<file path="config.mk">
export PLATFORM = asap7
export DESIGN_NAME = display_writer
export DESIGN_NICKNAME = d
export VERILOG_FILES = /design/src/rtl/display_writer.sv
export SDC_FILE = /design/constraint.sdc
export NUM_CORES = 1
export LEC_CHECK = 0
export ABC_AREA = 1
export BUFFER_PORTS_ARGS = -buffer_cell BUFx3_ASAP7_75t_R
export CORE_UTILIZATION = 50
export CORNER = TC
export DETAILED_ROUTE_END_ITERATION = 8
export PLACE_DENSITY_LB_ADDON = 0.25
export REMOVE_ABC_BUFFERS = 1
export SYNTH_ARGS = -nofsm -noshare
export SYNTH_HDL_FRONTEND = slang
export SYNTH_SLANG_ARGS = --single-unit
export TNS_END_PERCENT = 50
</file>
<file path="constraint.sdc">
# times in ps, capacitances in fF
create_clock -name clk -period 290 [get_ports clk]
set_input_delay 29 -clock clk [delete_from_list [all_inputs] [get_ports clk]]
set_output_delay 29 -clock clk [all_outputs]
set_load 5 [all_outputs]
</file>
<file path="src/rtl/display_writer.sv">
// Converts a 16-bit binary value to five BCD digits and writes an 8-entry
// burst (digits, decimal point, leading-zero blanking) into a display RAM.
module display_writer (
  input  logic        clk,
  input  logic        rst_n,
  input  logic        start,
  input  logic [15:0] value,
  input  logic        dp_en,
  input  logic [2:0]  dp_pos,
  input  logic        blank_lz,
  output logic        W,
  output logic [2:0]  WADD,
  output logic [5:0]  DIN,
  output logic        busy,
  output logic        done
);

  typedef enum logic [1:0] {
    S_IDLE,
    S_CONV,
    S_WRITE,
    S_DONE
  } state_t;

  state_t      r_state;
  state_t      w_next;

  logic [15:0] r_shift;
  logic [19:0] r_bcd;
  logic [3:0]  r_cnt;
  logic [2:0]  r_addr;
  logic        r_dp_en;
  logic [2:0]  r_dp_pos;
  logic        r_blank_lz;

  logic [18:0] w_bcd_adj;
  logic [5:0]  w_din_tab [8];
  logic        w_zero_run;
  logic        w_blank;
  logic [3:0]  w_digit;

  // ---------------------------------------------------------------------------
  // State register
  // ---------------------------------------------------------------------------
  always_ff @(posedge clk or negedge rst_n) begin
    if (!rst_n) begin
      r_state <= S_IDLE;
    end else begin
      r_state <= w_next;
    end
  end

  // NOTE: every signal driven here gets a default before the case, so no
  // path through the block can leave a value held and infer a latch.
  always_comb begin
    w_next = r_state;
    case (r_state)
      S_IDLE:  if (start)            w_next = S_CONV;
      S_CONV:  if (r_cnt == 4'd15)   w_next = S_WRITE;
      S_WRITE: if (r_addr == 3'd7)   w_next = S_DONE;
      S_DONE:                        w_next = S_IDLE;
      default:                       w_next = S_IDLE;
    endcase
  end

  // ---------------------------------------------------------------------------
  // Double-dabble adjust. d4 never exceeds 3 before the final shift (65535
  // tops out at 6), so only d0..d3 need the add-3 correction.
  // ---------------------------------------------------------------------------
  always_comb begin
    w_bcd_adj[18:16] = r_bcd[18:16];
    for (int i = 0; i < 4; i++) begin
      w_bcd_adj[4*i +: 4] = (r_bcd[4*i +: 4] >= 4'd5) ? r_bcd[4*i +: 4] + 4'd3
                                                       : r_bcd[4*i +: 4];
    end
  end

  // NOTE: the datapath registers are reset explicitly as well, so a burst cut
  // short by reset leaves no stale digits or counters behind.
  always_ff @(posedge clk or negedge rst_n) begin
    if (!rst_n) begin
      r_shift    <= '0;
      r_bcd      <= '0;
      r_cnt      <= '0;
      r_addr     <= '0;
      r_dp_en    <= 1'b0;
      r_dp_pos   <= '0;
      r_blank_lz <= 1'b0;
    end else begin
      case (r_state)
        S_IDLE: begin
          if (start) begin
            r_shift    <= value;
            r_dp_en    <= dp_en;
            r_dp_pos   <= dp_pos;
            r_blank_lz <= blank_lz;
            r_bcd      <= '0;
            r_cnt      <= '0;
            r_addr     <= '0;
          end
        end
        S_CONV: begin
          r_bcd   <= {w_bcd_adj, r_shift[15]};
          r_shift <= {r_shift[14:0], 1'b0};
          r_cnt   <= r_cnt + 4'd1;
        end
        S_WRITE: begin
          r_addr <= r_addr + 3'd1;
        end
        default: ;
      endcase
    end
  end

  // ---------------------------------------------------------------------------
  // Per-address write data. Walk from d4 downwards keeping a running
  // "everything above is zero" flag to find the leading zeros.
  // ---------------------------------------------------------------------------
  // NOTE: blocking assignments are used inside always_comb so the running flag
  // updates in loop order; sequential blocks above use non-blocking only.
  always_comb begin
    w_zero_run = 1'b1;
    w_blank    = 1'b0;
    w_digit    = '0;
    for (int k = 0; k < 8; k++) begin
      w_din_tab[k] = {5'b0, r_dp_en && (r_dp_pos == 3'(k))};
    end
    for (int k = 4; k >= 0; k--) begin
      w_digit    = r_bcd[4*k +: 4];
      w_zero_run = w_zero_run && (w_digit == 4'd0);
      w_blank    = r_blank_lz && (k != 0) && w_zero_run &&
                   (!r_dp_en || (3'(k) > r_dp_pos));
      if (!w_blank) begin
        w_din_tab[k][5:1] = {1'b1, w_digit};
      end
    end
  end

  // ---------------------------------------------------------------------------
  // Outputs decode from state only, so reset clears them without waiting for
  // a clock edge.
  // ---------------------------------------------------------------------------
  always_comb begin
    W    = 1'b0;
    WADD = '0;
    DIN  = '0;
    busy = 1'b0;
    done = 1'b0;
    case (r_state)
      S_CONV: busy = 1'b1;
      S_WRITE: begin
        busy = 1'b1;
        W    = 1'b1;
        WADD = r_addr;
        DIN  = w_din_tab[r_addr];
      end
      S_DONE: done = 1'b1;
      default: ;
    endcase
  end

endmodule

</file>
<file path="asap7_excerpts/config.mk">
# Some lines of asap7/config.mk
# The design's config.mk overrides what is set with ?=.
export DONT_USE_CELLS          = *x1p*_ASAP7* *xp*_ASAP7*
export DONT_USE_CELLS          += SDF* ICG*
export IO_PLACER_H             ?= M4
export IO_PLACER_V             ?= M5
export PLACE_DENSITY ?= 0.60
export MIN_ROUTING_LAYER       ?= M2
export MIN_CLK_ROUTING_LAYER   ?= M4
export MAX_ROUTING_LAYER       ?= M7
</file>
<file path="asap7_excerpts/tech.lef">
# Some lines of asap7/lef/asap7_tech_1x_201209.lef
LAYER M1
  TYPE ROUTING ;
  DIRECTION VERTICAL ;
  PITCH 0.036 ;
  WIDTH 0.018 ;
END M1
LAYER M2
  TYPE ROUTING ;
  DIRECTION HORIZONTAL ;
  WIDTH 0.018 ;
  PITCH 0.045 0.036 ;
END M2
LAYER M3
  TYPE ROUTING ;
  DIRECTION VERTICAL ;
  PITCH 0.036 ;
  WIDTH 0.018 ;
END M3
LAYER M4
  TYPE ROUTING ;
  DIRECTION HORIZONTAL ;
  PITCH 0.048 ;
  WIDTH 0.024 ;
END M4
LAYER M5
  TYPE ROUTING ;
  DIRECTION VERTICAL ;
  PITCH 0.048 ;
  WIDTH 0.024 ;
END M5
LAYER M6
  TYPE ROUTING ;
  DIRECTION HORIZONTAL ;
  PITCH 0.064 ;
  WIDTH 0.032 ;
END M6
LAYER M7
  TYPE ROUTING ;
  DIRECTION VERTICAL ;
  PITCH 0.064 ;
  WIDTH 0.032 ;
  TYPE ROUTING ;
  DIRECTION VERTICAL ;
END M7
# Some lines of asap7/lef/asap7sc7p5t_28_R_1x_220121a.lef
SITE asap7sc7p5t
  CLASS CORE ;
  SIZE 0.054 BY 0.270 ;
END asap7sc7p5t
</file>
<file path="asap7_excerpts/setRC.tcl">
# Some lines of asap7/setRC.tcl
# Resistance in kohm and capacitance in fF, per um of wire. Final timing uses extracted values instead.
set_layer_rc -layer M2 -resistance 4.62311E-02 -capacitance 1.84542E-01
set_layer_rc -layer M3 -resistance 3.63251E-02 -capacitance 1.53955E-01
set_layer_rc -layer M4 -resistance 2.03083E-02 -capacitance 1.89434E-01
set_layer_rc -layer M5 -resistance 1.93005E-02 -capacitance 1.71593E-01
set_layer_rc -layer M6 -resistance 1.18619E-02 -capacitance 1.76146E-01
set_layer_rc -layer M7 -resistance 1.25311E-02 -capacitance 1.47030E-01
set_wire_rc -signal -resistance 3.23151E-02 -capacitance 1.73323E-01
set_wire_rc -clock -resistance 5.13971E-02 -capacitance 1.44549E-01
</file>
<file path="asap7_excerpts/cells.lib">
/* An excerpt, not the whole library; the values are those that the flow read. Cells: for some kinds
   of gate, the type with the most instances after synthesis of the first run. It also covers part
   of the worst setup path after layout of the first run. Some of that path's arcs have their delay
   table, with only the index points near the path's slews and loads. Where several tables fit an
   arc's edges, the slowest sets its delay; tables that set no delay on this path are left out. All
   files have the units and conditions of the first. Other cells, attributes and tables are omitted.
   */
/* asap7/lib/NLDM/asap7sc7p5t_AO_RVT_TT_nldm_211120.lib.gz */
library (asap7sc7p5t_AO_RVT_TT_nldm_211120) {
  delay_model : table_lookup;
  capacitive_load_unit (1,ff);
  leakage_power_unit : "1pW";
  time_unit : "1ps";
  voltage_unit : "1V";
  nom_temperature : 25;
  nom_voltage : 0.7;
  operating_conditions (PVT_0P7V_25C) {
    process : 1;
    temperature : 25;
    voltage : 0.7;
  }
  lu_table_template (delay_template_7x7_x1) {
    variable_1 : input_net_transition;
    variable_2 : total_output_net_capacitance;
  }
  cell (AO21x1_ASAP7_75t_R) {
    area : 0.08748;
    leakage_power () {
      value : 121.333;
    }
    pin (Y) {
      direction : output;
      function : "(A1 * A2) + (B)";
      timing () {
        related_pin : "B";
        timing_sense : positive_unate;
        timing_type : combinational;
        when : "(!A1 * A2)";
        cell_fall (delay_template_7x7_x1) {
          index_1 ("5, 10, 20");
          index_2 ("1.44, 2.88");
          values ( \
            "23.8612, 29.1279", \
            "25.1099, 30.3734", \
            "27.6486, 32.9208" \
          );
        }
      }
    }
    pin (A1) {
      direction : input;
      capacitance : 0.556025;
    }
    pin (A2) {
      direction : input;
      capacitance : 0.57002;
    }
    pin (B) {
      direction : input;
      capacitance : 0.570737;
    }
  }
}
/* asap7/lib/NLDM/asap7sc7p5t_INVBUF_RVT_TT_nldm_220122.lib.gz */
library (asap7sc7p5t_INVBUF_RVT_TT_nldm_211120) {
  lu_table_template (delay_template_7x7_x1) {
    variable_1 : input_net_transition;
    variable_2 : total_output_net_capacitance;
  }
  cell (BUFx3_ASAP7_75t_R) {
    area : 0.08748;
    pin (Y) {
      direction : output;
      function : "A";
      timing () {
        related_pin : "A";
        timing_sense : positive_unate;
        timing_type : combinational;
        cell_rise (delay_template_7x7_x1) {
          index_1 ("10, 20");
          index_2 ("1.44, 2.88, 5.76, 11.52");
          values ( \
            "17.108, 19.5031, 23.7218, 31.6066", \
            "20.3993, 22.7706, 26.961, 34.7612" \
          );
        }
      }
    }
    pin (A) {
      direction : input;
      capacitance : 0.62959;
    }
  }
  cell (INVx1_ASAP7_75t_R) {
    area : 0.04374;
    leakage_power () {
      value : 51.1588;
    }
    pin (Y) {
      direction : output;
      function : "!A";
    }
    pin (A) {
      direction : input;
      capacitance : 0.619928;
    }
  }
  cell (INVx3_ASAP7_75t_R) {
    area : 0.0729;
    pin (Y) {
      direction : output;
      function : "!A";
      timing () {
        related_pin : "A";
        timing_sense : negative_unate;
        timing_type : combinational;
        cell_fall (delay_template_7x7_x1) {
          index_1 ("20, 40");
          index_2 ("2.88, 5.76");
          values ( \
            "10.9878, 14.9703", \
            "14.5221, 19.9901" \
          );
        }
      }
    }
    pin (A) {
      direction : input;
      capacitance : 1.76686;
    }
  }
}
/* asap7/lib/NLDM/asap7sc7p5t_SEQ_RVT_TT_nldm_220123.lib */
library (asap7sc7p5t_SEQ_RVT_TT_nldm_220123) {
  lu_table_template (delay_template_7x7) {
    variable_1 : input_net_transition;
    variable_2 : total_output_net_capacitance;
  }
  cell (DFFASRHQNx1_ASAP7_75t_R) {
    area : 0.37908;
    leakage_power () {
      value : 288.555;
    }
    pin (QN) {
      direction : output;
      function : "IQN";
      timing () {
        related_pin : "CLK";
        timing_sense : non_unate;
        timing_type : rising_edge;
        cell_fall (delay_template_7x7) {
          index_1 ("40, 80, 160");
          index_2 ("2.88, 5.76");
          values ( \
            "77.9739, 91.4094", \
            "86.1947, 99.6339", \
            "97.4044, 110.844" \
          );
        }
      }
    }
    pin (CLK) {
      direction : input;
      capacitance : 0.462899;
    }
    pin (D) {
      direction : input;
      capacitance : 0.561679;
    }
    pin (RESETN) {
      direction : input;
      capacitance : 0.73979;
    }
    pin (SETN) {
      direction : input;
      capacitance : 1.07945;
    }
    ff (IQN,IQNN) {
      clear : "!SETN";
      clocked_on : "CLK";
      next_state : "!D";
      preset : "!RESETN";
    }
  }
}
/* asap7/lib/NLDM/asap7sc7p5t_SIMPLE_RVT_TT_nldm_211120.lib.gz */
library (asap7sc7p5t_SIMPLE_RVT_TT_nldm_211120) {
  lu_table_template (delay_template_7x7_x1) {
    variable_1 : input_net_transition;
    variable_2 : total_output_net_capacitance;
  }
  cell (AND2x2_ASAP7_75t_R) {
    area : 0.08748;
    leakage_power () {
      value : 149.786;
    }
    pin (Y) {
      direction : output;
      function : "(A * B)";
    }
    pin (A) {
      direction : input;
      capacitance : 0.483326;
    }
    pin (B) {
      direction : input;
      capacitance : 0.526322;
    }
  }
  cell (NOR2x1_ASAP7_75t_R) {
    area : 0.08748;
    leakage_power () {
      value : 82.0628;
    }
    pin (Y) {
      direction : output;
      function : "(!A * !B)";
    }
    pin (A) {
      direction : input;
      capacitance : 1.00136;
    }
    pin (B) {
      direction : input;
      capacitance : 1.01718;
    }
  }
  cell (NOR2x2_ASAP7_75t_R) {
    area : 0.1458;
    pin (Y) {
      direction : output;
      function : "(!A * !B)";
      timing () {
        related_pin : "A";
        timing_sense : negative_unate;
        timing_type : combinational;
        cell_rise (delay_template_7x7_x1) {
          index_1 ("10, 20");
          index_2 ("1.44, 2.88, 5.76");
          values ( \
            "10.9319, 13.8412, 19.5567", \
            "13.3093, 16.5588, 22.3175" \
          );
        }
      }
    }
    pin (A) {
      direction : input;
      capacitance : 1.93079;
    }
    pin (B) {
      direction : input;
      capacitance : 2.05083;
    }
  }
}
</file>
* Cells and area after synthesis of the first run, for the excerpt's cell types *
cells by type
  cell type         number  total area (sq um)
  DFFASRHQNx1       50      18.954
  AO21x1            45      3.937
  NOR2x1            43      3.762
  INVx1             31      1.356
  AND2x2            20      1.750
  BUFx3             5       0.437
  INVx3             3       0.219
  NOR2x2            2       0.292
  other types (22)  135     15.834
  all cells         334     46.539

* Worst setup path after layout of the first run, arc by arc *
Loads are pin plus wire capacitance. Wire resistance can move a delay away from a plain table lookup.

launch
  path kind = register -> output
  launch clock arrival = 56.2 ps

arc by arc
  cell type    pins       transitions   input wire delay (ps)  slew at the input (ps)  fanout  load (fF)  arc delay (ps)
  DFFASRHQNx1  CLK to QN  rise to fall  0.0                    44.1                    2       3.01       79.4
  BUFx3        A to Y     fall to fall  0.1                    39.3                    2       2.76       30.1
  NOR2x2       A to Y     fall to rise  0.2                    12.0                    4       4.53       17.3
  INVx3        A to Y     rise to fall  0.7                    27.3                    6       4.70       14.8
  AO21x1       B to Y     fall to fall  0.8                    18.5                    1       1.58       27.7
  AOI21x1      B to Y     fall to rise  0.3                    16.4                    1       0.74       13.8
  BUFx3        A to Y     rise to rise  0.1                    15.4                    1       5.13       24.3

end of the path
  data arrival time = 266.1 ps
  data required time = 261.0 ps
  path slack = -5.1 ps

==> reports/qor_table.md, run 1 <==
| Quantity | This run |
|:---|:---|
| Slew @ Worst Pin | 161 ps |
| Maximum number of pins on one net before global-route repair | 51 |
| Global-route track usage on M4 | 0.0245 |
| Static leakage | 42.4 nW |
| Later-pin clock latency in the skew report | 57 ps |
| Maximum single-stage delay on the critical path | 79 ps |
| Number of cells on the worst reg-to-reg path | 7 |
| Cell-by-cell listing of the critical path | BUFx3, NOR2x2, INVx3, AO21x1, AOI21x1, BUFx3 |
| Routed WL per cell | 1.59 um |
| GRT M3 Usage | 0.168 |
| Dominant cells by area after synthesis | DFFASRHQNx1_ASAP7_75t_R 41%, AOI21x1_ASAP7_75t_R 8.5%, AO21x1_ASAP7_75t_R 8.5% |
| Final GP Congestion | 0.551 |
| Total gr overflow | 0 |
| WS Path Type | reg2out |
| Flip-flop and latch count after synthesis | 50 |
| NumNets Final | 491 |
| Cell at the root of the clock tree | BUFx2_ASAP7_75t_R |
| Count of max-cap constraint violations | 0 |
| Clock Sinks | 50 |
| Mapped Cells | 334 |
| Hold Fails Final Rpt | 0 |
| Type of destination of the critical path | output pin |
| Std-Cell Rows | 35 |
| Die height | 11.6 um |
| Async set-or-reset flop fraction in the synthesized netlist | 1.00 |
| CTS max path bufs | 2 |
| GRT Resource Usage Total | 0.0806 |
| Leading post-synthesis cells by instance count | 50 x DFFASRHQNx1_ASAP7_75t_R, 45 x AO21x1_ASAP7_75t_R, 43 x NOR2x1_ASAP7_75t_R |
| Syn avg cell area | 0.139 um^2 |
| Failing checks | setup timing |
| Layout Skew | 6.58 ps |
| Maximum net fanout on the critical path | 6 |
| Starting utilization of the core area | 0.512 |
| Global-route wire length before repair | 1.44 mm |
| Fmax | 3390 MHz |
| Placed wire-length estimate | 604 um |
| Die width | 11.6 um |
| Antenna Violating Nets Remaining | 0 |
| Cell with the biggest individual delay on the critical path | DFFASRHQNx1_ASAP7_75t_R |
| Most common cell in the netlist | DFFASRHQNx1_ASAP7_75t_R |
| Router iterations before antenna repair | 3 |
| Final setup margin | -5.05 ps |
| Count of port buffers added during placement | 35 |
| Outcome | finished, violations left |
| CP dominant cell by count | BUFx3_ASAP7_75t_R |
| Count of distinct cell types in the synthesized netlist | 30 |
| Final critical-path share of the clock period | 1.02 |
| Detailed-route via count | 3375 |
| Maximum resistive drop on vdd | 0.00866 V |
| Core footprint | 90.8 um^2 |
| Gr busiest metal | M2 |
| Area growth, synth to finish | 24.5% |
| Power density relative to cell area | 22200 nW/um^2 |
| Worst endpoint data arrival time | 266 ps |
| Number of pins with negative max-slew slack in the final report | 0 |
| Share of cells above drive strength 1 | 0.342 |
| Yosys warnings | 1 |
| DRT iter0 DRCs | 58 |
| Hold slack | 0.0373 ps |
| Detailed-route DRC error count | 0 |
| Total die area | 136 um^2 |
| Top-area cell type share of the netlist area | 0.407 |
| Reg-to-reg critical path endpoint | r_shift[12] |
| Antenna fix cells | 0 |
| Clock period minus worst slack | 295 ps |
| Synth area leader | DFFASRHQNx1_ASAP7_75t_R |
| Worst max-slew margin expressed relative to the limit | 0.496 |
| FF-to-FF Start | r_state[0] |
| Routed wire length | 856 um |
| Register-to-Register Setup Slack | 20 ps |
| Most used DFF post-synth | DFFASRHQNx1_ASAP7_75t_R |
| Number of H-tree branching levels | 2 |
| Number of global-route vias before repair | 3185 |
| DR vias/cell | 6.27 |
| Number of buffers added by the clock tree synthesis step | 5 |
| Final Setup Violations | 7 |
| Setup repair after global routing missed its margin | yes |
| Required time of the worst setup path | 261 ps |
| Critical Path Start Type | flip-flop |
| Sequential share of the synthesized area | 0.407 |
| Hold Path Class | in2async |
| Clock transition at the register clock pins on the worst setup and hold paths after CTS | 44 ps |
| M2 demand-to-capacity share in global routing | 0.181 |
| Boundary Pins | 36 |
| Post-synthesis cell area | 46.5 um^2 |
| CTS tree | done |
| Setup TNS | -24.1 ps |
==> worst max-delay path by stage <==
stage / from / cells after the start / to / slack [ps]
after floorplan: r_state[1] / 5 / r_bcd[1] / -85
after global placement: r_addr[0] / 6 / DIN[3] / 47
after detailed placement: r_addr[0] / 6 / DIN[2] / 44
after CTS: r_state[1] / 6 / DIN[3] / -6
after global routing: r_state[1] / 6 / DIN[4] / -17
final: r_state[1] / 6 / DIN[4] / -5
==> layout by cell type (no fill, tap or decap) <==
cell type,n
BUFx3_ASAP7_75t_R,62
DFFASRHQNx1_ASAP7_75t_R,50
TIEHIx1_ASAP7_75t_R,50
AO21x1_ASAP7_75t_R,45
NOR2x1_ASAP7_75t_R,42
AOI21x1_ASAP7_75t_R,34
BUFx2_ASAP7_75t_R,34
INVx1_ASAP7_75t_R,28
AND2x2_ASAP7_75t_R,20
NAND2x1_ASAP7_75t_R,18
XOR2x2_ASAP7_75t_R,12
OAI21x1_ASAP7_75t_R,11
AND3x1_ASAP7_75t_R,8
AO22x2_ASAP7_75t_R,7
OR3x1_ASAP7_75t_R,6
OAI22x1_ASAP7_75t_R,6
BUFx6f_ASAP7_75t_R,5
INVx3_ASAP7_75t_R,4
AO32x1_ASAP7_75t_R,4
NOR2x2_ASAP7_75t_R,3
XNOR2x2_ASAP7_75t_R,3
NOR3x1_ASAP7_75t_R,3
INVx2_ASAP7_75t_R,2
OA21x2_ASAP7_75t_R,2
OR2x2_ASAP7_75t_R,2
INVx4_ASAP7_75t_R,1
INVx5_ASAP7_75t_R,1
AOI22x1_ASAP7_75t_R,1
NAND3x1_ASAP7_75t_R,1
AO22x1_ASAP7_75t_R,1
BUFx10_ASAP7_75t_R,1
BUFx8_ASAP7_75t_R,1
==> timing repair <==
action / 4_1_cts / 5_1_grt
pin swaps: 1 / 1
gates cloned: 0 / 0
hold buffers: 27 / 1
hold endpoints to repair: 71 / 1
setup buffers: 15 / 6
setup endpoints to repair: 8 / 8
gates resized for setup: 9 / 5
==> logic make-up after synthesis <==
family	Yosys count	synth area share
AOI/OAI and AO/OA	111	0.258
xor gates and xnor gates	15	0.0517
buffers and inverters	54	0.0802
DFF	50	0.407
other	1	0.000940
and+or+nand+nor	103	0.202
==> critical path: cells and delay by family, from the launching register on <==
| family | cells | cell delay (ps) |
|---|---|---|
| AOI/OAI and AO/OA | 2 | 42 |
| buffers and inverters | 3 | 69 |
| DFF | 1 | 79 |
| and+or+nand+nor | 1 | 17 |
==> per-stage QoR <==
| stage | std cells | total power, mW | setup slack [ps] | instance area (um^2) | util |
|---|---|---|---|---|---|
| 2_1_floorplan | 365 | 0.992 | -84.7 | 46.7 | - |
| 3_3_place_gp | 481 | 1.11 | 47.2 | 52.9 | 0.582 |
| 3_5_place_dp | 481 | 1.12 | 43.5 | 52.9 | 0.582 |
| 4_1_cts | 531 | 1.27 | -5.63 | 57.2 | 0.630 |
| 5_1_grt | 538 | 1.34 | -16.6 | 57.9 | 0.638 |
| 6_report | 538 | 1.29 | -5.05 | 57.9 | 0.638 |
==> sequential cells by signal, indices dropped and copies added (netlist names) <==
name and cells:
r_addr 3, r_state 2, r_bcd 20, r_dp_en 1
r_blank_lz 1, r_shift 16, r_cnt 4, r_dp_pos 3
==> cell type report <==
class / count / area (um^2)
Clock buffer: 8 / 0.816
Fill cell: 480 / 32.9
Inverter: 36 / 1.82
Multi-Input combinational cell: 229 / 23.9
Sequential cell: 50 / 19.0
Tap cell: 70 / 2.04
Tie cell: 50 / 2.19
Timing Repair Buffer: 95 / 8.19
==> where the power goes <==
part	switching (mW)	internal, mW	total [mW]
combinational	0.438	0.358	0.797
clock	0.0632	0.0470	0.110
sequential	0.0739	0.305	0.379
==> metal layers <==
layer | wire length, um | vias up
M1 | - | 1314
M2 | 318 | 1872
M3 | 430 | 165
M4 | 81 | 24
M5 | 25 | 0
M6 | 0 | 0
M7 | 0 | -
(Power assumes the default switching activity.)
==> run 2, diff against run 1 <==
--- a/config.mk
+++ b/config.mk
@@ -11,6 +11,7 @@
 export CORNER = TC
 export DETAILED_ROUTE_END_ITERATION = 8
 export PLACE_DENSITY_LB_ADDON = 0.25
+export RECOVER_POWER = 100
 export REMOVE_ABC_BUFFERS = 1
 export SYNTH_ARGS = -nofsm -noshare
 export SYNTH_HDL_FRONTEND = slang
==> constraint.sdc (replaced) <==
# times in ps, capacitances in fF
create_clock -name clk -period 310 [get_ports clk]
set_input_delay 15.5 -clock clk [delete_from_list [all_inputs] [get_ports clk]]
set_output_delay 15.5 -clock clk [all_outputs]
set_load 5 [all_outputs]
==> run 2 against run 1 <==
Compared with the run above: critical path depth stayed put; cell area decreased by 1.4%; largest power group unchanged; utilization down 0.87 points; the flow now finishes without violations; non-clock buffer count fell by 1; global-route usage down 0.25 points; die area unchanged; power decreased by 9.8%; highest routed layer unchanged; via count up 0.65%; clock power decreased by 4%; sequential cell count stayed put; cell count shrank 0.19%.
==> reports/qor_table.md, run 2 (same netlist as run 1, synthesis figures left out) <==
| Quantity | This run | Change |
|:---|:---|:---|
| Worst max-slew margin expressed relative to the limit | 0.321 | was 0.496 |
| Final standard cell utilization of the core | 0.629 | was 0.638 |
| Number of buffers added by the clock tree synthesis step | 5 | unchanged |
| Hold Path Class | in2reg | was in2async |
| Number of flip-flops under the largest register name | 20 | unchanged |
| Maximum number of pins on one net before global-route repair | 51 | unchanged |
| Global-route wire length before repair | 1.39 mm | was 1.44 mm |
| Maximum resistive drop on vdd | 0.00691 V | was 0.00866 V |
| Largest reg by FF count | r_bcd | unchanged |
| Setup TNS | 0 ps | was -24.1 ps |
| Share of cells above drive strength 1 | 0.334 | was 0.342 |
| Total gr overflow | 0 | unchanged |
| Count of max-cap constraint violations | 0 | unchanged |
| Static leakage | 39.7 nW | was 42.4 nW |
| Clock period minus worst slack | 295 ps |  |
| Final critical-path share of the clock period | 0.953 |  |
| Boundary Pins | 36 | unchanged |
| Std-Cell Rows | 35 | unchanged |
| Clock Sinks | 50 | unchanged |
| Die width | 11.6 um | unchanged |
| Detailed-route via count | 3397 | was 3375 |
| Die height | 11.6 um | unchanged |
| Fmax | 3390 MHz |  |
| Layout Skew | 7.77 ps | was 6.58 ps |
| Total die area | 136 um^2 | unchanged |
| Outcome | finished, final reports clean | was finished, violations left |
| Placed wire-length estimate | 590 um | was 604 um |
| Worst endpoint data arrival time | 280 ps | was 266 ps |
| Count of port buffers added during placement | 35 | unchanged |
| Type of destination of the critical path | output pin | unchanged |
| Routed WL per cell | 1.57 um | was 1.59 um |
| Antenna Violating Nets Remaining | 0 | unchanged |
| Number of H-tree branching levels | 2 | unchanged |
| Router iterations before antenna repair | 3 | unchanged |
| Clock transition at the register clock pins on the worst setup and hold paths after CTS | 44 ps | about the same |
| NumNets Final | 490 | was 491 |
| Number of pins with negative max-slew slack in the final report | 0 | unchanged |
| CTS max path bufs | 2 | unchanged |
| Final Setup Violations | 0 | was 7 |
| Detailed-route DRC error count | 0 | unchanged |
| Registers with the most flip-flops | r_bcd x20, r_shift x16, r_cnt x4 | unchanged |
| Later-pin clock latency in the skew report | 59 ps | was 57 ps |
| Cell at the root of the clock tree | BUFx2_ASAP7_75t_R | unchanged |
| Antenna fix cells | 0 | unchanged |
| DR vias/cell | 6.33 | was 6.27 |
| WS Path Type | reg2out | unchanged |
| Routed wire length | 843 um | was 856 um |
| Critical Path Start Type | flip-flop | unchanged |
| Commonest cells after routing, fill and taps aside | 59 x BUFx2_ASAP7_75t_R, 50 x DFFASRHQNx1_ASAP7_75t_R, 50 x TIEHIx1_ASAP7_75t_R | was 62 x BUFx3_ASAP7_75t_R, 50 x DFFASRHQNx1_ASAP7_75t_R, 50 x TIEHIx1_ASAP7_75t_R |
| Number of global-route vias before repair | 3093 | was 3185 |
| Power density relative to cell area | 20300 nW/um^2 | was 22200 nW/um^2 |
| Area growth, synth to finish | 22.8% | was 24.5% |
| Leading cell type in the layout, fill and taps excluded | BUFx2_ASAP7_75t_R | was BUFx3_ASAP7_75t_R |
| Finished layout cell area | 57.1 um^2 | was 57.9 um^2 |
| Filler cell count | 483 | was 480 |
| Final GP Congestion | 0.544 | was 0.551 |
| GRT Resource Usage Total | 0.0782 | was 0.0806 |
| Maximum net fanout on the critical path | 5 | was 6 |
| CTS tree | done | unchanged |
| Starting utilization of the core area | 0.512 | unchanged |
| Core footprint | 90.8 um^2 | unchanged |
| Slew @ Worst Pin | 217 ps | was 161 ps |
| Required time of the worst setup path | 295 ps | was 261 ps |
| Hold slack | 3.76 ps | was 0.0373 ps |
| Cell area after placement | 52.4 um^2 | was 52.9 um^2 |
| Setup repair after global routing missed its margin | no | was yes |
| DRT iter0 DRCs | 122 | was 58 |
| Hold Fails Final Rpt | 0 | unchanged |
-- run 2: cell count changes in the layout (fill, tap and decap cells not counted), sizes merged --
| cell | previous run | this run |
|---|---|---|
| INV | 36 | 37 |
| BUF | 103 | 101 |
-- run 2: path summary, 6_finish.rpt --
check / cells past startpoint / slack (ps) / endpoint / start
max: 6 / 15 / DIN[5] / r_bcd[4]
min in group asynchronous: 3 / 30 / r_dp_pos[2] / rst_n
min reg2reg: 1 / 58 / r_bcd[0] / r_shift[15]
min: 4 / 4 / r_shift[0] / value[0]
max reg2reg: 6 / 23 / r_shift[4] / r_state[1]
max in group asynchronous: 3 / 239 / r_shift[13] / rst_n
-- run 2: final cells by class --
type	instances	area, um^2	area share
clock buffers	7	0.773	0.0135
clock inverters	1	0.0729	0.00128
inverters	36	1.81	0.0316
multi-input cells	229	23.9	0.418
flip-flops and latches	50	19.0	0.332
well taps	70	2.04	0.0357
tie cells	50	2.19	0.0383
repair buffers	94	7.44	0.130
-- run 2: worst max-delay path, stage by stage, from the launching register on --
cell and delay, ps:
DFFASRHQNx1_ASAP7_75t_R 90, NAND2x1_ASAP7_75t_R 38, NOR3x1_ASAP7_75t_R 22, AOI21x1_ASAP7_75t_R 18
NOR2x1_ASAP7_75t_R 14, AOI21x1_ASAP7_75t_R 13, BUFx3_ASAP7_75t_R 25
-- run 2: repair_timing --
action,CTS,global route
endpoints found under the hold margin,72,3
pin swaps,0,0
setup endpoints to repair,4,6
hold buffers,45,3
gates resized for setup,2,6
setup buffers,0,4
-- run 2: stage by stage --
stage,setup slack (ps),power (mW),cells
2_1_floorplan,-64.7,0.928,365
3_3_place_gp,52.7,1.03,477
3_5_place_dp,49.3,1.04,477
4_1_cts,4.25,1.16,530
5_1_grt,1.68,1.20,537
6_report,14.7,1.16,537
-- run 2: metal layers --
layer,share of wire,global-route usage,wire [um],vias to the layer above
M7,0,0,0,-
M6,0,0,0,0
M5,0.025,0.0178,21,0
M4,0.088,0.0219,74,25
M3,0.51,0.160,428,168
M2,0.38,0.182,319,1892
M1,-,-,-,1312
-- run 2: power breakdown --
group | internal (mW) | switching [mW] | leakage, nW
clock | 0.0449 | 0.0613 | 1.03
sequential | 0.285 | 0.0760 | 8.36
combinational | 0.299 | 0.392 | 30.3
total | 0.630 | 0.530 | 39.7
==> run 3, diff against run 2 <==
==> constraint.sdc (replaced) <==
# times in ps, capacitances in fF
create_clock -name clk -period 380 [get_ports clk]
set_input_delay 19 -clock clk [delete_from_list [all_inputs] [get_ports clk]]
set_output_delay 19 -clock clk [all_outputs]
set_load 5 [all_outputs]
==> run 3 against run 2 <==
Compared with the run above: cell count is 2.2% lower; sequential power shrank 16%; register-to-register slack better by 11 ps; largest cell class unchanged; sequential share of layout area rose by 0.92 points; critical endpoint is now DIN[3]; die area stayed put; worst setup slack gained 9.8 ps; clock skew down 0.64 ps; power down 21%; clock-buffer cell count is the same.
==> reports/qor_table.md, run 3 (same netlist as run 1, synthesis figures left out) <==
| Quantity | This run | Change |
|:---|:---|:---|
| Outcome | finished, final reports clean | unchanged |
| Maximum single-stage delay on the critical path | 98 ps | was 90 ps |
| Area growth, synth to finish | 19.5% | was 22.8% |
| Antenna fix cells | 0 | unchanged |
| Total die area | 136 um^2 | unchanged |
| Internal power summed over all cells | 0.491 mW | was 0.630 mW |
| Cell with the biggest individual delay on the critical path | DFFASRHQNx1_ASAP7_75t_R | unchanged |
| Required time of the worst setup path | 361 ps | was 295 ps |
| DR vias/cell | 6.27 | was 6.33 |
| Count of port buffers added during placement | 35 | unchanged |
| Reg-to-reg critical path endpoint | r_bcd[1] | was r_shift[4] |
| Proportion of power drawn by combinational gates | 0.580 | was 0.597 |
| Leading cell type in the layout, fill and taps excluded | BUFx2_ASAP7_75t_R | unchanged |
| Static leakage | 37.1 nW | was 39.7 nW |
| DRT iter0 DRCs | 61 | was 122 |
| Routed wire length | 847 um | was 843 um |
| Global-route wire length before repair | 1.41 mm | was 1.39 mm |
| Register-to-Register Setup Slack | 34 ps | was 23 ps |
| Area taken by flip-flops and latches | 19.0 um^2 | unchanged |
| Share of power burned in the clock network | 0.090 | was 0.092 |
| Routed WL per cell | 1.61 um | was 1.57 um |
| Sum of M3 wire segment lengths after detailed routing | 436 um | was 428 um |
| Detailed-route via count | 3290 | was 3397 |
| Worst endpoint data arrival time | 337 ps | was 280 ps |
| Net Sw Frac | 0.463 | was 0.457 |
| Core footprint | 90.8 um^2 | unchanged |
| WS Path Type | reg2out | unchanged |
| Number of buffers inserted for hold repair after clock tree synthesis | 40 | was 45 |
| Critical Path Start Type | flip-flop | unchanged |
| Total gr overflow | 0 | unchanged |
| Cell at the root of the clock tree | BUFx2_ASAP7_75t_R | unchanged |
| Clock period minus worst slack | 356 ps |  |
| Die width | 11.6 um | unchanged |
| CP dominant cell by count | AOI21x1_ASAP7_75t_R | unchanged |
| Cells resized by post-CTS repair | 0 | was 2 |
| Type of destination of the critical path | output pin | unchanged |
| Filler cell count | 499 | was 483 |
| FF-to-FF Start | r_state[1] | unchanged |
| Later-pin clock latency in the skew report | 59 ps | about the same |
| Power density relative to cell area | 16400 nW/um^2 | was 20300 nW/um^2 |
| Setup TNS | 0 ps | unchanged |
| Commonest cells after routing, fill and taps aside | 64 x BUFx2_ASAP7_75t_R, 50 x DFFASRHQNx1_ASAP7_75t_R, 50 x TIEHIx1_ASAP7_75t_R | was 59 x BUFx2_ASAP7_75t_R, 50 x DFFASRHQNx1_ASAP7_75t_R, 50 x TIEHIx1_ASAP7_75t_R |
| Area used by multi-input combinational logic | 23.7 um^2 | was 23.9 um^2 |
| Placed wire-length estimate | 576 um | was 590 um |
| Final GP Congestion | 0.526 | was 0.544 |
| Router iterations before antenna repair | 3 | unchanged |
| Hold Path Class | in2reg | unchanged |
| Hold Fails Final Rpt | 0 | unchanged |
| M2 routed wirelength after detailed routing | 322 um | was 319 um |
| Number of pins with negative max-slew slack in the final report | 0 | unchanged |
| NumNets Final | 478 | was 490 |
| Number of flip-flops under the largest register name | 20 | unchanged |
| Cell-by-cell listing of the critical path | INVx1, AO21x1, AOI21x1, NOR2x1, AOI21x1, BUFx2 | was NAND2x1, NOR3x1, AOI21x1, NOR2x1, AOI21x1, BUFx3 |
| Antenna Violating Nets Remaining | 0 | unchanged |
| Clock transition at the register clock pins on the worst setup and hold paths after CTS | 49 ps | was 44 ps |
| Slew @ Worst Pin | 272 ps | was 217 ps |
| Count of max-cap constraint violations | 0 | unchanged |
| Registers with the most flip-flops | r_bcd x20, r_shift x16, r_cnt x4 | unchanged |
| Starting utilization of the core area | 0.512 | unchanged |
| Maximum resistive drop on vdd | 0.00566 V | was 0.00691 V |
| Die height | 11.6 um | unchanged |
| Number of H-tree branching levels | 2 | unchanged |
| CTS tree | done | unchanged |
| Maximum net fanout on the critical path | 12 | was 5 |
| Number of buffers added by the clock tree synthesis step | 5 | unchanged |
| Largest reg by FF count | r_bcd | unchanged |
| Final Setup Violations | 0 | unchanged |
| Worst Setup SP | r_addr[1] | was r_bcd[4] |
| Maximum number of pins on one net before global-route repair | 38 | was 51 |
| CTS max path bufs | 2 | unchanged |
| Number of global-route vias before repair | 3186 | was 3093 |
| Fmax | 2810 MHz |  |
| Capture point of the worst path | DIN[3] | was DIN[5] |
| Setup bufs post-CTS | 0 | unchanged |
| Worst max-slew margin expressed relative to the limit | 0.150 | was 0.321 |
| Clock Sinks | 50 | unchanged |
| Share of cells above drive strength 1 | 0.297 | was 0.334 |
| Detail Route M4 WL | 64 um | was 74 um |
| Final standard cell utilization of the core | 0.612 | was 0.629 |
| Sequential Power Share | 0.330 | was 0.312 |
| GRT Resource Usage Total | 0.0787 | was 0.0782 |
| Number of cells on the worst reg-to-reg path | 5 | was 6 |
| Setup repair after global routing missed its margin | no | unchanged |
| Boundary Pins | 36 | unchanged |
| Layout Skew | 7.12 ps | was 7.77 ps |
| Std-Cell Rows | 35 | unchanged |
| Final critical-path share of the clock period | 0.936 |  |
| Switching component of the power | 0.424 mW | was 0.530 mW |
| Detailed-route DRC error count | 0 | unchanged |
## run 3: cell count changes in the layout (fill, tap and decap cells not counted)
cell                previous run  this run
BUFx10_ASAP7_75t_R             2         1
NOR2x2_ASAP7_75t_R             3         0
INVx5_ASAP7_75t_R              0         1
BUFx3_ASAP7_75t_R             40        24
INVx6_ASAP7_75t_R              1         0
INVx3_ASAP7_75t_R              3         1
AO22x2_ASAP7_75t_R             4         3
AO22x1_ASAP7_75t_R             4         5
INVx1_ASAP7_75t_R             28        33
NOR2x1_ASAP7_75t_R            42        45
INVx2_ASAP7_75t_R              4         1
BUFx2_ASAP7_75t_R             59        64
## run 3: worst max-delay path: cells and delay by family, from the launching register on
family	cells	cell delay, ps
AOI/OAI and AO/OA	3	67
buffers and inverters	2	91
DFF	1	98
and+or+nand+nor	1	17
## run 3: routing by layer
layer / global-route usage / share of wire / up-vias
M2: 0.178 / 0.38 / 1837
M7: 0 / 0 / -
M4: 0.0171 / 0.076 / 26
M1: - / - / 1288
M3: 0.164 / 0.51 / 139
M5: 0.0242 / 0.028 / 0
M6: 0 / 0 / 0
## run 3: metrics by stage
step	cell area, um^2	hold slack (ps)	worst slack (ps)	instances	total power, mW
3_5_place_dp	52.0	42.5	97.1	473	0.838
5_1_grt	55.6	0.0453	10.8	525	0.949
2_1_floorplan	46.7	-2.16	5.31	365	0.757
3_3_place_gp	52.0	42.1	101	473	0.832
4_1_cts	55.7	0.0410	29.7	521	0.923
6_report	55.6	0.366	24.5	525	0.914
## run 3: worst min path at each step
stage | startpoint | to | slack, ps | cells after the start
after floorplan | rst_n | r_addr[0] | -2 | 0
after global placement | dp_pos[2] | r_dp_pos[2] | 42 | 2
after detailed placement | dp_pos[0] | r_dp_pos[0] | 42 | 2
after CTS | value[5] | r_shift[5] | 0.04 | 5
after global routing | value[11] | r_shift[11] | 0.05 | 5
final | value[11] | r_shift[11] | 0.4 | 5
## run 3: power by group through the flow
stage,Clock (mW),Combinational (mW),Sequential [mW]
finish,0.0825,0.530,0.302
global route,0.0861,0.556,0.307
floorplan,0,0.455,0.302
detailed placement,0,0.530,0.309
CTS,0.0822,0.538,0.303
global placement,0,0.524,0.308
## run 3: layout make-up
class,instances,share of cell area
Multi-Input combinational cell,229,0.426
Sequential cell,50,0.341
Timing Repair Buffer,82,0.114
Tie cell,50,0.0393
Tap cell,70,0.0367
Inverter,36,0.0299
Clock buffer,7,0.0115
Clock inverter,1,0.00184
